<file path="src/rtl/shift_pkg.sv">
// Shared definitions for the shift/rotate unit: op codes, FSM states and op decode.
package shift_pkg;
  localparam logic [4:0] OP_SHR  = 5'b00101;
  localparam logic [4:0] OP_SHRA = 5'b00110;
  localparam logic [4:0] OP_SHL  = 5'b00111;
  localparam logic [4:0] OP_ROR  = 5'b01000;
  localparam logic [4:0] OP_ROL  = 5'b01001;

  typedef enum logic [1:0] {IDLE, SHIFT, DONE} state_t;

  function automatic logic is_shift_op(input logic [4:0] op);
    return (op == OP_SHR) || (op == OP_SHRA) || (op == OP_SHL) ||
           (op == OP_ROR) || (op == OP_ROL);
  endfunction
endpackage

</file>
<file path="src/rtl/seq_shift_unit_if.sv">
// Request/response bundle of the shift unit; master drives the request side.
interface seq_shift_unit_if #(parameter int WIDTH = 32);
  localparam int SHAMT_W = $clog2(WIDTH);

  logic               start;
  logic [4:0]         op;
  logic [WIDTH-1:0]   operand;
  logic [SHAMT_W-1:0] shamt;
  logic               busy;
  logic               done;
  logic [WIDTH-1:0]   result;
  logic               illegal;

  modport master (output start, op, operand, shamt,
                  input  busy, done, result, illegal);
  modport slave  (input  start, op, operand, shamt,
                  output busy, done, result, illegal);
endinterface

</file>
<file path="src/rtl/shift_step.sv">
// Combinational single step: shifts/rotates val by k (0..STEP) according to op.
module shift_step
  import shift_pkg::*;
#(
  parameter int WIDTH = 32,
  parameter int STEP  = 1,
  localparam int KW   = $clog2(STEP + 1)
) (
  input  logic [WIDTH-1:0] val,
  input  logic [4:0]       op,
  input  logic [KW-1:0]    k,
  output logic [WIDTH-1:0] res
);
  localparam int AW = $clog2(WIDTH) + 1;
  localparam logic [AW-1:0] WL = AW'(WIDTH);

  logic [AW-1:0] kx;
  logic [AW-1:0] kc;

  assign kx = AW'(k);
  // complement amount; k=0 gives a full-width shift which yields zero, so rotates stay exact
  assign kc = WL - kx;

  always_comb begin
    res = val;
    case (op)
      OP_SHR:  res = val >> kx;
      OP_SHRA: res = WIDTH'($signed(val) >>> kx);
      OP_SHL:  res = val << kx;
      OP_ROR:  res = (val >> kx) | (val << kc);
      OP_ROL:  res = (val << kx) | (val >> kc);
      default: res = val;
    endcase
  end
endmodule

</file>
<file path="src/rtl/seq_shift_unit.sv">
// Multi-cycle shift/rotate unit: STEP bits per clock, one-cycle done pulse, held result.
module seq_shift_unit
  import shift_pkg::*;
#(
  parameter int WIDTH = 32,
  parameter int STEP  = 1
) (
  input  logic              clk,
  input  logic              clr,
  seq_shift_unit_if.slave   bus
);
  localparam int SHAMT_W = $clog2(WIDTH);
  localparam int KW      = $clog2(STEP + 1);
  localparam int AW      = $clog2(WIDTH) + 1;
  localparam logic [AW-1:0] STEP_X = AW'(STEP);

  state_t             state;
  logic [WIDTH-1:0]   work;
  logic [4:0]         op_q;
  logic [SHAMT_W-1:0] rem;
  logic [WIDTH-1:0]   result;
  logic               illegal;
  logic               busy;
  logic               done;

  logic [AW-1:0]      rem_x;
  logic [AW-1:0]      k_w;
  logic [WIDTH-1:0]   stepped;

  assign rem_x = AW'(rem);
  assign k_w   = (rem_x > STEP_X) ? STEP_X : rem_x;

  shift_step #(.WIDTH(WIDTH), .STEP(STEP)) sh (
    .val (work),
    .op  (op_q),
    .k   (KW'(k_w)),
    .res (stepped)
  );

  always_ff @(posedge clk or negedge clr) begin
    if (!clr) begin
      state   <= IDLE;
      work    <= '0;
      op_q    <= '0;
      rem     <= '0;
      result  <= '0;
      illegal <= 1'b0;
      busy    <= 1'b0;
      done    <= 1'b0;
    end else begin
      done <= 1'b0;
      case (state)
        IDLE, DONE: begin
          if (bus.start) begin
            work <= bus.operand;
            op_q <= bus.op;
            rem  <= bus.shamt;
            if (!is_shift_op(bus.op)) begin
              result  <= bus.operand;
              illegal <= 1'b1;
              done    <= 1'b1;
              busy    <= 1'b0;
              state   <= DONE;
            end else if (bus.shamt == '0) begin
              result  <= bus.operand;
              illegal <= 1'b0;
              done    <= 1'b1;
              busy    <= 1'b0;
              state   <= DONE;
            end else begin
              busy  <= 1'b1;
              state <= SHIFT;
            end
          end else begin
            busy  <= 1'b0;
            state <= IDLE;
          end
        end
        SHIFT: begin
          // start is deliberately not looked at here
          work <= stepped;
          rem  <= rem - SHAMT_W'(k_w);
          if (rem_x == k_w) begin
            result  <= stepped;
            illegal <= 1'b0;
            done    <= 1'b1;
            busy    <= 1'b0;
            state   <= DONE;
          end
        end
        default: begin
          busy  <= 1'b0;
          state <= IDLE;
        end
      endcase
    end
  end

  assign bus.busy    = busy;
  assign bus.done    = done;
  assign bus.result  = result;
  assign bus.illegal = illegal;
endmodule
</file>
<file path="src/flat_wrapper.sv">
// flat-port wrapper written by rule: the top's interface ports become plain ports
module seq_shift_unit_flat import shift_pkg::*;
#(
  parameter int WIDTH = 32,
  parameter int STEP  = 1
)
  (clk, clr, bus_start, bus_op, bus_operand, bus_shamt, bus_busy, bus_done, bus_result, bus_illegal);
  seq_shift_unit_if #(.WIDTH(WIDTH)) bus_i ();
  input  logic clk;
  input  logic clr;
  input wire logic [$bits(bus_i.start)-1:0] bus_start;
  input wire logic [$bits(bus_i.op)-1:0] bus_op;
  input wire logic [$bits(bus_i.operand)-1:0] bus_operand;
  input wire logic [$bits(bus_i.shamt)-1:0] bus_shamt;
  output wire logic [$bits(bus_i.busy)-1:0] bus_busy;
  output wire logic [$bits(bus_i.done)-1:0] bus_done;
  output wire logic [$bits(bus_i.result)-1:0] bus_result;
  output wire logic [$bits(bus_i.illegal)-1:0] bus_illegal;
  assign bus_i.start = bus_start;
  assign bus_i.op = bus_op;
  assign bus_i.operand = bus_operand;
  assign bus_i.shamt = bus_shamt;
  assign bus_busy = bus_i.busy;
  assign bus_done = bus_i.done;
  assign bus_result = bus_i.result;
  assign bus_illegal = bus_i.illegal;
  seq_shift_unit #(.WIDTH(WIDTH), .STEP(STEP)) u_core (.clk(clk), .clr(clr), .bus(bus_i));
endmodule
</file>
<file path="config.mk">
export PLATFORM = asap7
export DESIGN_NAME = seq_shift_unit_flat
export DESIGN_NICKNAME = d
export VERILOG_FILES = /design/src/rtl/shift_pkg.sv /design/src/rtl/seq_shift_unit_if.sv /design/src/rtl/shift_step.sv /design/src/rtl/seq_shift_unit.sv /design/src/flat_wrapper.sv
export SDC_FILE = /design/constraint.sdc
export NUM_CORES = 1
export LEC_CHECK = 0
export BUFFER_PORTS_ARGS = -buffer_cell BUFx2_ASAP7_75t_R
export CAP_MARGIN = 20
export CORE_MARGIN = 1.2
export CORE_UTILIZATION = 45
export CORNER = WC
export CTS_CLUSTER_DIAMETER = 10
export DETAILED_ROUTE_END_ITERATION = 10
export GPL_ROUTABILITY_DRIVEN = 0
export PLACE_DENSITY_LB_ADDON = 0.08
export SLEW_MARGIN = 25
export SYNTH_ARGS = -nofsm -noshare
export SYNTH_HDL_FRONTEND = slang
export SYNTH_SLANG_ARGS = --single-unit
</file>
<file path="constraint.sdc">
# times in ps, capacitances in fF
create_clock -name clk -period 770 [get_ports clk]
set_clock_uncertainty 10 [all_clocks]
set_input_delay 154 -clock clk [delete_from_list [all_inputs] [get_ports clk]]
set_output_delay 154 -clock clk [all_outputs]
set_load 5 [all_outputs]
</file>
# Word level (Yosys, flattened, before mapping)
# Cells that the tools add are included.
dict set report classes {
  addsub 2
  n_lt_le_gt_ge 1
  n_eq_ne 16
  n_shift 5
  mux 30
  bitwise_logic 2
  reduce_logical 11
}
# operator n
set op_table {}
lappend op_table {{$mux 32} 5}
lappend op_table {{$pmux 32 s5} 1}
lappend op_table {{$pmux 32 s2} 2}
lappend op_table {{$or 32x32->32} 2}
lappend op_table {{$shl 32x1->32} 1}
lappend op_table {{$shl 32x6->32} 1}
lappend op_table {{$shr 32x1->32} 1}
lappend op_table {{$shr 32x6->32} 1}
lappend op_table {{$sshr 32x1->32} 1}
lappend op_table {{$eq 5x3->1 const B} 6}
lappend op_table {{$eq 5x4->1 const B} 4}
lappend op_table {{$mux 1} 11}
lappend op_table {{$mux 5} 2}
lappend op_table {{$pmux 5 s2} 1}
lappend op_table {{$mux 2} 4}
lappend op_table {{$eq 5x6->1} 1}
lappend op_table {{$pmux 1 s2} 3}
lappend op_table {{$sub 6x1->6 const A} 1}
lappend op_table {{$gt 5x1->1 const B} 1}
lappend op_table {{$logic_not 5->1} 1}
lappend op_table {{$sub 5x5->5} 1}
lappend op_table {{$logic_or 1x1->1} 4}
lappend op_table {{$pmux 2 s2} 1}
lappend op_table {{$reduce_and 2->1} 2}
lappend op_table {{9 further kinds} 9}
dict set report totals {
  regBits 79
  inputBits 45
  out_inout_bits 35
}

# Logic depth before layout (Yosys ltp)
# Gate-level depths: netlist of run 1.
dict set report logic_depth {
  word_depth 8
  ltp_mapped 9
}

# Cells and area by module
# From an unflattened synthesis of run 1, not the netlist that was laid out.
dict set report unflattened {
  cells_unflattened 664
  hier_area_um2 82.742
}
# module instances cells_per_inst area_each_um2
set by_module_without_submodules {}
lappend by_module_without_submodules {seq_shift_unit 1 433 60.711}
lappend by_module_without_submodules {shift_step 1 231 22.030}

# Worst setup path after synthesis of run 1
# OpenSTA, ideal clock, no wires.
dict set report synth_timing {
  path_type {input port to flip-flop}
  from {input port bus_shamt[1]}
  to {register u_core.result[19], in the netlist u_core.bus.result[19]}
  arrival_ps 481.2
  required_time_ps 726.7
  setup_slack_ps 245.6
  cell_stages 8
  path_buffers 3
  cell_sequence {OR5x1 > OA211x2 > BUFx3 > OAI22x1 > BUFx6f > OR2x2 > OA211x2 > BUFx2}
}
dict set report synth_via {
  elab_chain_cells 3
}
# element line
set synth_rtl {}
lappend synth_rtl {{from (decl)} flat_wrapper.sv:14} ;# input wire logic [$bits(bus_i.shamt)-1:0] bus_shamt;
lappend synth_rtl {{$logic_not 5->1} seq_shift_unit.sv:64} ;# end else if (bus.shamt == '0) begin
lappend synth_rtl {{$ne 3x3->1 (no line)} n/a}
lappend synth_rtl {{$reduce_and 4->1 (no line)} n/a}
lappend synth_rtl {{to (signal assigned)} seq_shift_unit.sv:59} ;# result <= bus.operand;
lappend synth_rtl {{to (signal assigned)} seq_shift_unit.sv:65} ;# result <= bus.operand;
lappend synth_rtl {{to (signal assigned)} seq_shift_unit.sv:84} ;# result <= stepped;
lappend synth_rtl {{to (decl)} seq_shift_unit.sv:21} ;# logic [WIDTH-1:0] result;
# Every way passes these cells.
# A chain may end at the register's enable or synchronous reset.

==> impl_results.md, run 1 <==
* Synth Cell Area at 83.5 sq um
* Clock Latency Late Sink at 96 ps
* CTS buffer count at 9
* Layout Utilization at 52.2%
* Register area share after synthesis at 35.4%
* Tot GR Track Use at 9.15%
* DP Cell Count at 864
* Sinks on the clock net at 78
* Cts repair resizes at 0
* Die ar. at 257 sq um
* Core area at 179 sq um
* Post-synth ARST share at 100%
* # setup viols final at 0
* Final Critical Period at 593 ps
* Synth Flop Type: DFFASRHQNx1
* RSZ-0062 raised after global routing: false
* Synth warnings at 1
* Relative slew slack at 34.1%
* Overall power at 0.392 mW
* Width of the die at 16.0 um
* Worst-margin pin slew at 211 ps
* Initial Util at 46.6%
* HPWL Detailed at 1360 um
* Gr ovfl total at 0
* Post-synthesis cell type with the largest combined area: DFFASRHQNx1
* Status: finished clean
* Leak at 875 nW
* Setup_tns at 0 ps
* Pin count of the biggest net entering global routing at 60
* Syn_area_per_cell at 0.125 sq um
* Kind of end point of the critical path: output port
* Max cap viols at 0
* Yosys reg bits at 78
* Hold WS at 49.9 ps
* Cell Pwr Density at 4190 nW/um^2
* Layout area overhead at 12.0%
* Final hold vios at 0
* Post-Layout Cell Count at 884
* Top cell type's share of synthesized area at 35.4%
* Diode count at 0
* Total setup buffers inserted after CTS at 0
* Max clock buf depth at 2
* Core Rows at 49
* Max Slew Vio Count at 0
* Library cells used by synthesis at 33
* DRT Pass-1 Iters at 4
* Fill cell count at 1004
* Top-count cell post-synth: AO21x1
* Synth top area cells: DFFASRHQNx1 (35%), AO21x1 (12%), OAI22x1 (5.9%), BUFx2 (5.8%), AO22x1 (5.0%)
* Routed WL at 1980 um
* GR M2 Demand/Resource at 21.5%
* CTS tree: built
* Max FO, Critical Path at 24
* Final layout net count at 826
* GR Layer Usage M3 at 18.3%
* WP data arrival at 429 ps
* Share of cells above drive strength 1 at 29.3%
* IO Count at 80
* Post-route DRC at 0
* Clock Pin Slew Worst Setup and Hold Paths at 38 ps
* Max VDD drop at 1.05 mV
* Number of global-route vias before repair at 6135
* PortBufs at 79
* First-iteration detailed-routing DRC count at 164
* Grt peak-use layer: M2
* Worst endpoint required time at 606 ps
* H-tree Lvls at 3
* First-pass GRT wire length at 3090 um
* Via count at 6789
* Startpoint Class: register
* Crit path kind: register to output port
* Worst Hold Class: primary input to asynchronous set/reset pin
* Die Span Y at 16.0 um
* Global Route M4 Usage at 1.94%
* Root buffer cell: BUFx4
* Period utilization at 77.0%
* Synth cell count leaders: AO21x1 (110), INVx1 (95), DFFASRHQNx1 (78)
* Mapped Cells at 669
* Drt wl/cell at 2.24 um
* Max frequency at 1690 MHz
* Via density at 7.68
* Detail Route Antenna Nets at 0
* CTS Hold Bufs at 0
## cell type report
type                    instances  area [sq um]  share of cell area (%)
multi-input cells             413          43.2                    46.1
flip-flops and latches         78          29.6                    31.6
clock inverters                 3         0.219                   0.234
repair buffers                101          8.47                    9.05
inverters                     100          4.45                    4.75
well taps                      98          2.86                    3.05
tie cells                      78          3.41                    3.65
clock buffers                  13          1.41                    1.51
## final timing paths
check / from / to / slack, ps / depth (start not counted)
min reg2reg: u_core.bus.result[24]$_DFFE_PN0P_ / u_core.bus.result[24]$_DFFE_PN0P_ / 71 / 1
max in group asynchronous: clr / u_core.work[15]$_DFFE_PN0P_ / 517 / 3
max: u_core.state[0]$_DFFE_PN0P_ / bus_busy / 177 / 3
min: clr / u_core.bus.result[10]$_DFFE_PN0P_ / 50 / 1
max reg2reg: u_core.state[0]$_DFFE_PN0P_ / u_core.work[23]$_DFFE_PN0P_ / 192 / 5
min in group clk: u_core.bus.result[24]$_DFFE_PN0P_ / u_core.bus.result[24]$_DFFE_PN0P_ / 71 / 1
## kinds of logic (layout without fill, tap and decap cells)
| kind of cell | after synthesis | in the layout | share of synthesized area, % |
|---|---|---|---|
| other | 1 | 78 | 0.0524 |
| DFF | 78 | 78 | 35.4 |
| and+or+nand+nor | 119 | 119 | 13.0 |
| AOI/OAI and AO/OA | 293 | 293 | 38.5 |
| buffers and inverters | 177 | 217 | 12.9 |
| xor gates and xnor gates | 1 | 1 | 0.210 |
## metal layers
layer | routed length (um) | part of all wire [%]
M2 | 791 | 40
M3 | 960 | 48
M4 | 170 | 8.6
M5 | 59 | 3.0
M6 | 0 | 0
M7 | 0 | 0
## where the power goes
group,switching [mW],internal [mW],leakage (nW)
Sequential,0.0261,0.119,192
Clock,0.0336,0.0265,26.5
Combinational,0.102,0.0840,657
## placed cells by master, fill, tap and decap left out, drive strengths merged, types with 32 or more instances in the layout
cell,n
AO22,32
DFFASRHQN,78
TIEHI,78
BUF,114
OAI22,34
OA211,35
AO21,110
INV,103
OA21,34
## registers in the layout (all words and copies together) (netlist names)
signal / count
u_core.op_q: 5
u_core.rem: 5
u_core.bus.result: 32
u_core.state: 2
u_core.bus.illegal: 1
u_core.work: 32
u_core.bus.done: 1
## stage by stage
| step | area, sq um | setup slack (ps) |
|---|---|---|
| after floorplan | 86.9 | 246 |
| after global placement | 90.7 | 126 |
| after detailed placement | 91.0 | 117 |
| after CTS | 92.7 | 178 |
| after global routing | 93.6 | 160 |
| final | 93.6 | 177 |
## critical path, stage by stage (launching register included)
cell and delay (ps):
DFFASRHQNx1 145, INVx2 39, BUFx3 70, BUFx2 65
Power figures use the tool's default switching activity.
==> run 2: changes to the inputs <==
Clock period 770 ps to 583 ps, I/O delays scaled along.
==> run 2 against run 1 <==
Final cell count increased by 0.90%. Critical path depth unchanged. Largest cell class unchanged. Combinational power increased by 33%. Flip-flop and latch count unchanged. Power increased by 35%. Critical endpoint unchanged. Via count decreased by 0.32%. Core utilization increased by 0.35 points. Register-to-register slack got worse by 140 ps. Hold slack got worse by 35 ps. Setup slack got worse by 150 ps.
==> impl_results.md, run 2 (synthesis gave the netlist of run 1 again) <==
* Setup ws final at 25.5 ps (-152 ps)
* Detail Route Antenna Nets at 0 (unchanged)
* Cell Pwr Density at 5630 nW/um^2 (+34%)
* Root buffer cell: BUFx4
* Max VDD drop at 1.52 mV (+44%)
* R2r startpoint: u_core.op_q[0]$_DFFE_PN0P_
* R2r worst-path depth at 7 (+2)
* Fill cell count at 977 (-2.7%)
* Crit path kind: register to output port
* Worst r2r dst: u_core.bus.result[15]$_DFFE_PN0P_
* Final Critical Period at 557 ps
* Kind of end point of the critical path: output port
* Max Slew Vio Count at 0 (unchanged)
* Leak at 887 nW (+1.3%)
* Max frequency at 1790 MHz
* Via density at 7.59 (-1.2%)
* Max cap viols at 0 (unchanged)
* WP data arrival at 431 ps (+2 ps)
* Most frequent cells in the layout: AO21x1 (109), BUFx2 (97), INVx1 (95)
* IO Count at 80 (unchanged)
* Share of cells above drive strength 1 at 29.8% (+0.59 points)
* Final layout net count at 834 (+0.97%)
* Tot GR Track Use at 9.16% (about the same)
* Pre-CTS setup slack at 35.7 ps (-81.1 ps)
* M3 WL post-DR at 950 um (-1.0%)
* Most common cell after layout, fill and taps aside: AO21x1
* Max layer used: M5
* Layout area overhead at 12.8%
* Largest regs: u_core.bus.result (32), u_core.work (32)
* Clock Latency Late Sink at 95 ps (about the same)
* Initial Util at 46.6% (unchanged)
* Number of global-route vias before repair at 6059 (-1.2%)
* CTS buffer count at 9 (unchanged)
* Post-route DRC at 0 (unchanged)
* Overall power at 0.530 mW (+35%)
* Period utilization at 95.6%
* # setup viols final at 0 (unchanged)
* Die Span Y at 16.0 um (unchanged)
* Wire length on M4 at 177 um (+4.1%)
* M2 WL at 806 um (+1.9%)
* PortBufs at 79 (unchanged)
* Worst Hold Class: primary input to asynchronous set/reset pin
* Routed WL at 1990 um (+0.25%)
* Max FO, Critical Path at 22 (-8.3%)
* Clock Pin Slew Worst Setup and Hold Paths at 40 ps (+2 ps)
* Sinks on the clock net at 78 (unchanged)
* Core Rows at 49 (unchanged)
* Diode count at 0 (unchanged)
* Width of the die at 16.0 um (unchanged)
* Via count at 6767 (-0.32%)
* Worst endpoint required time at 456 ps (-150 ps)
* Pin count of the biggest net entering global routing at 64 (+6.7%)
* Relative slew slack at 44.4% (+10 points)
* Setup_tns at 0 ps (unchanged)
* First-iteration detailed-routing DRC count at 202 (+23%)
* Reg2reg setup slack at 51 ps (-141 ps)
* Startpoint Class: register
* Status: finished clean
* HPWL Detailed at 1380 um (+1.7%)
* Core area at 179 sq um (unchanged)
* RSZ-0062 raised after global routing: false
* DRT Pass-1 Iters at 4 (unchanged)
* Final hold vios at 0 (unchanged)
* CTS tree: built
* Drt wl/cell at 2.23 um (-0.65%)
* Gr ovfl total at 0 (unchanged)
* Die ar. at 257 sq um (unchanged)
* Total setup buffers inserted after CTS at 0 (unchanged)
* First-pass GRT wire length at 3110 um (+0.45%)
* Max clock buf depth at 2 (unchanged)
* H-tree Lvls at 3 (unchanged)
* Worst-margin pin slew at 178 ps (-32.9 ps)
==> run 2: cell count changes in the layout (fill, tap and decap cells not counted), moves of 2 or more <==
cell / previous run / this run
BUFx2: 90 / 97
BUFx3: 1 / 6
BUFx10: 0 / 3
BUFx6f: 6 / 3
INVx3: 3 / 0
BUFx4f: 2 / 0
==> run 2: worst max path at each step <==
| stage | cells after the start | endpoint | start |
|---|---|---|---|
| CTS | 3 | bus_busy | u_core.state[0]$_DFFE_PN0P_ |
| global placement | 7 | u_core.bus.result[2]$_DFFE_PN0P_ | bus_shamt[1] |
| global route | 3 | bus_busy | u_core.state[0]$_DFFE_PN0P_ |
| finish | 3 | bus_busy | u_core.state[0]$_DFFE_PN0P_ |
| detailed placement | 7 | u_core.bus.result[2]$_DFFE_PN0P_ | bus_shamt[1] |
| floorplan | 8 | u_core.work[8]$_DFFE_PN0P_ | u_core.op_q[1]$_DFFE_PN0P_ |
==> run 2: timing repair <==
item                                    in CTS  in global routing
gates resized for setup                      1                  0
endpoints found under the setup margin       1                  0
hold buffers                                 0                  0
==> run 2: cell type report <==
class / instances / area (sq um) / area share [%]
clock buffers: 15 / 1.85 / 1.97
clock inverters: 1 / 0.0875 / 0.0929
inverters: 100 / 4.45 / 4.72
multi-input cells: 413 / 43.2 / 45.8
flip-flops and latches: 78 / 29.6 / 31.4
well taps: 98 / 2.86 / 3.03
tie cells: 78 / 3.41 / 3.62
repair buffers: 109 / 8.81 / 9.35
==> run 2: per-stage QoR <==
step	area, sq um	hold slack [ps]	utilization, %	std cells
after CTS	93.6	35.7	52.2	890
after global placement	91.6	72.5	51.1	874
after global routing	94.2	7.82	52.5	892
after detailed placement	91.6	72.5	51.1	874
final	94.2	14.6	52.5	892
after floorplan	86.9	69.4	-	746
==> run 2: critical path, cell delays in order (launching register included) <==
cell	delay, ps
DFFASRHQNx1	145
INVx2	47
BUFx3	69
BUFx2	63
==> run 2: power breakdown <==
part | internal [mW] | switching [mW] | leakage (nW)
clock network | 0.0463 | 0.0441 | 34.2
registers | 0.157 | 0.0343 | 192
logic | 0.112 | 0.135 | 661
total | 0.316 | 0.214 | 887
==> run 2: routing by layer <==
| layer | up-vias | global-route usage [%] |
|---|---|---|
| M1 | 2511 | - |
| M2 | 3735 | 22.2 |
| M3 | 463 | 17.9 |
| M4 | 58 | 1.99 |
| M5 | 0 | 2.44 |
| M6 | 0 | 0 |
| M7 | - | 0 |
==> run 3: changes to the inputs <==
Settings changed: ABC_AREA set to 1.
==> run 3 against run 2 <==
Final cell count grew 9.2%. Fmax grew 1.5%. Via count rose by 0.66%. Hold slack improved by 3.9 ps.
==> impl_results.md, run 3 <==
* Post-synth ARST share at 100% (unchanged)
* Routed WL at 2090 um (+5.4%)
* Width of the die at 16.8 um (+4.7%)
* Worst Hold Class: primary input to asynchronous set/reset pin
* Reg2reg setup slack at 60 ps (+9 ps)
* R2r worst-path depth at 9 (+2)
* Share of cells above drive strength 1 at 17.0% (-13 points)
* Synth top area cells: DFFASRHQNx1 (32%), NAND2x1 (12%), OAI21x1 (11%), AOI21x1 (10%), NOR3x1 (7.9%)
* Worst-margin pin slew at 215 ps (+37.1 ps)
* Final Critical Period at 549 ps (-8.22 ps)
* Final hold vios at 0 (unchanged)
* Top-count cell post-synth: NAND2x1
* RSZ-0062 raised after global routing: false
* Post-route DRC at 0 (unchanged)
* Most frequent cells in the layout: NAND2x1 (125), INVx1 (91), OAI21x1 (91)
* H-tree Lvls at 3 (unchanged)
* R2r startpoint: u_core.op_q[0]$_DFFE_PN0P_
* CTS Hold Bufs at 0 (unchanged)
* Synth Flop Type: DFFASRHQNx1
* Max frequency at 1820 MHz (+1.5%)
* Worst r2r dst: u_core.work[11]$_DFFE_PN0P_
* Via count at 6812 (+0.66%)
* Via density at 6.99 (-7.8%)
* Leak at 904 nW (+1.9%)
* Status: finished clean
* Reg power frac at 30.6% (-5.6 points)
* Number of global-route vias before repair at 6680 (+10%)
* Tot GR Track Use at 9.27% (+0.11 points)
* Register area share after synthesis at 31.8% (-3.6 points)
* Crit path kind: register to output port
* Layout area overhead at 13.8%
* M3 WL post-DR at 1060 um (+12%)
* Worst endpoint required time at 456 ps (about the same)
* Post-synthesis cell type with the largest combined area: DFFASRHQNx1
* Synth Cell Area at 92.9 sq um (+11%)
* Switching portion of total power at 47.4% (+7.2 points)
* Gr ovfl total at 0 (unchanged)
* Die Span Y at 16.8 um (+4.7%)
* Total setup buffers inserted after CTS at 0 (unchanged)
* Sinks on the clock net at 78 (unchanged)
* # setup viols final at 0 (unchanged)
* Overall power at 0.587 mW (+11%)
* CTS buffer count at 9 (unchanged)
* Max clock buf depth at 2 (unchanged)
* Cell Pwr Density at 5550 nW/um^2 (-1.4%)
* Cts repair resizes at 1 (unchanged)
* IO Count at 80 (unchanged)
* PortBufs at 79 (unchanged)
* Syn_area_per_cell at 0.129 sq um (+3.2%)
* Root buffer cell: BUFx4
* First-iteration detailed-routing DRC count at 130 (-36%)
* WP data arrival at 423 ps (-8 ps)
* Most common cell after layout, fill and taps aside: NAND2x1
* Setup_tns at 0 ps (unchanged)
* Wire length on M4 at 137 um (-23%)
* M2 WL at 836 um (+3.7%)
* Mapped Cells at 721 (+7.8%)
* DP Cell Count at 954 (+9.2%)
* Internal power at 0.307 mW (-2.6%)
* Max cap viols at 0 (unchanged)
* Relative slew slack at 32.8% (-12 points)
* Buf/Inv on CP at 3 (unchanged)
* CTS tree: built
* Max Slew Vio Count at 0 (unchanged)
* Core Rows at 52 (+6.1%)
* Period utilization at 94.2% (-1.4 points)
* Synth warnings at 1 (unchanged)
* Slowest CP cell: DFFASRHQNx1
* DRT Pass-1 Iters at 3 (-1)
* Clock Latency Late Sink at 95 ps (about the same)
* Startpoint Class: register
* Cell Chain, Critical Path: INVx2, BUFx3, BUFx2
* Clock Pin Slew Worst Setup and Hold Paths at 38 ps (-2 ps)
* Die ar. at 281 sq um (+9.5%)
* Final layout net count at 910 (+9.1%)
* Initial Util at 46.2% (-0.32 points)
* Switching Power at 0.278 mW (+30%)
* Post-Layout Cell Count at 974 (+9.2%)
* Library cells used by synthesis at 29 (-12%)
* Synth cell count leaders: NAND2x1 (125), INVx1 (92), OAI21x1 (91)
* Top cell type's share of synthesized area at 31.8% (-3.6 points)
* Pin count of the biggest net entering global routing at 61 (-4.7%)
* Max FO, Critical Path at 33 (+50%)
* Clk network pwr share at 14.9% (-2.2 points)
* Diode count at 0 (unchanged)
* Max VDD drop at 1.51 mV (-0.36%)
* Max incr delay on CP at 132 ps (-13 ps)
* Kind of end point of the critical path: output port
* Detail Route Antenna Nets at 0 (unchanged)
* HPWL Detailed at 1480 um (+6.8%)
* CP top delay family: buffers and inverters
* Largest regs: u_core.bus.result (32), u_core.work (32)
* Drt wl/cell at 2.15 um (-3.5%)
* Core area at 201 sq um (+12%)
* Yosys reg bits at 78 (unchanged)
* Combinational cell fraction of total power at 54.6% (+7.8 points)
* First-pass GRT wire length at 3390 um (+9.0%)
run 3: cell types whose count changed after synthesis, sizes merged, moves of 28 or more:
cell   before  now
AO21      110   43
AO22       32    1
AOI21       2   82
NAND2      25  126
NAND3       1   33
NOR3        1   46
OA21       34    2
OA211      35    0
OAI21      18   91
OAI22      34    0
OR3        31    3
run 3: worst max path at each step:
stage / startpoint / depth (start not counted) / slack (ps) / end
6_report: u_core.state[0]$_DFFE_PN0P_ / 3 / 34 / bus_busy
5_1_grt: u_core.state[0]$_DFFE_PN0P_ / 3 / 14 / bus_busy
4_1_cts: u_core.state[0]$_DFFE_PN0P_ / 3 / 32 / bus_busy
3_5_place_dp: u_core.op_q[0]$_DFFE_PN0P_ / 9 / 68 / u_core.bus.result[4]$_DFFE_PN0P_
3_3_place_gp: u_core.op_q[0]$_DFFE_PN0P_ / 9 / 71 / u_core.bus.result[4]$_DFFE_PN0P_
2_1_floorplan: u_core.rem[1]$_DFFE_PN0P_ / 10 / 131 / u_core.bus.result[16]$_DFFE_PN0P_
run 3: per-layer routing:
metal / track usage [%] / part of all wire, % / vias up
M6: 0 / 0 / 0
M1: - / - / 2577
M3: 19.0 / 51 / 306
M5: 2.44 / 2.7 / 0
M4: 1.83 / 6.5 / 57
M2: 21.7 / 40 / 3872
M7: 0 / 0 / -
run 3: logic make-up after synthesis:
kind of cell	count (synthesis)	synth area share, %
buffers and inverters	148	9.32
AO/OA/AOI/OAI	222	26.6
other	1	0.0471
flip-flops	78	31.8
AND/OR/NAND/NOR	272	32.2
run 3: area by class of cell:
cell class                 count  area [sq um]
tap                          104          3.03
multi-input combinational    494          54.6
fill                        1105          95.2
timing repair buffer         108          8.89
sequential                    78          29.6
clock buffer                  14          1.72
clock inverter                 2         0.146
inverter                      96          4.30
tie                           78          3.41
run 3: power groups by stage:
stage          Combinational, mW  Sequential (mW)  Clock (mW)
2_1_floorplan              0.274            0.179           0
3_3_place_gp               0.317            0.182           0
3_5_place_dp               0.320            0.183           0
4_1_cts                    0.321            0.180      0.0892
5_1_grt                    0.338            0.182      0.0930
6_report                   0.320            0.179      0.0873
run 3: through the flow:
stage | instance area, sq um | hold WS, ps | utilization, % | setup WS, ps
floorplan | 96.3 | 78.4 | - | 131
global placement | 103 | 94.2 | 51.3 | 71.1
detailed placement | 103 | 94.8 | 51.3 | 68.5
CTS | 105 | 38.2 | 52.2 | 31.9
global route | 106 | 12.6 | 52.6 | 14.3
finish | 106 | 18.5 | 52.6 | 33.7
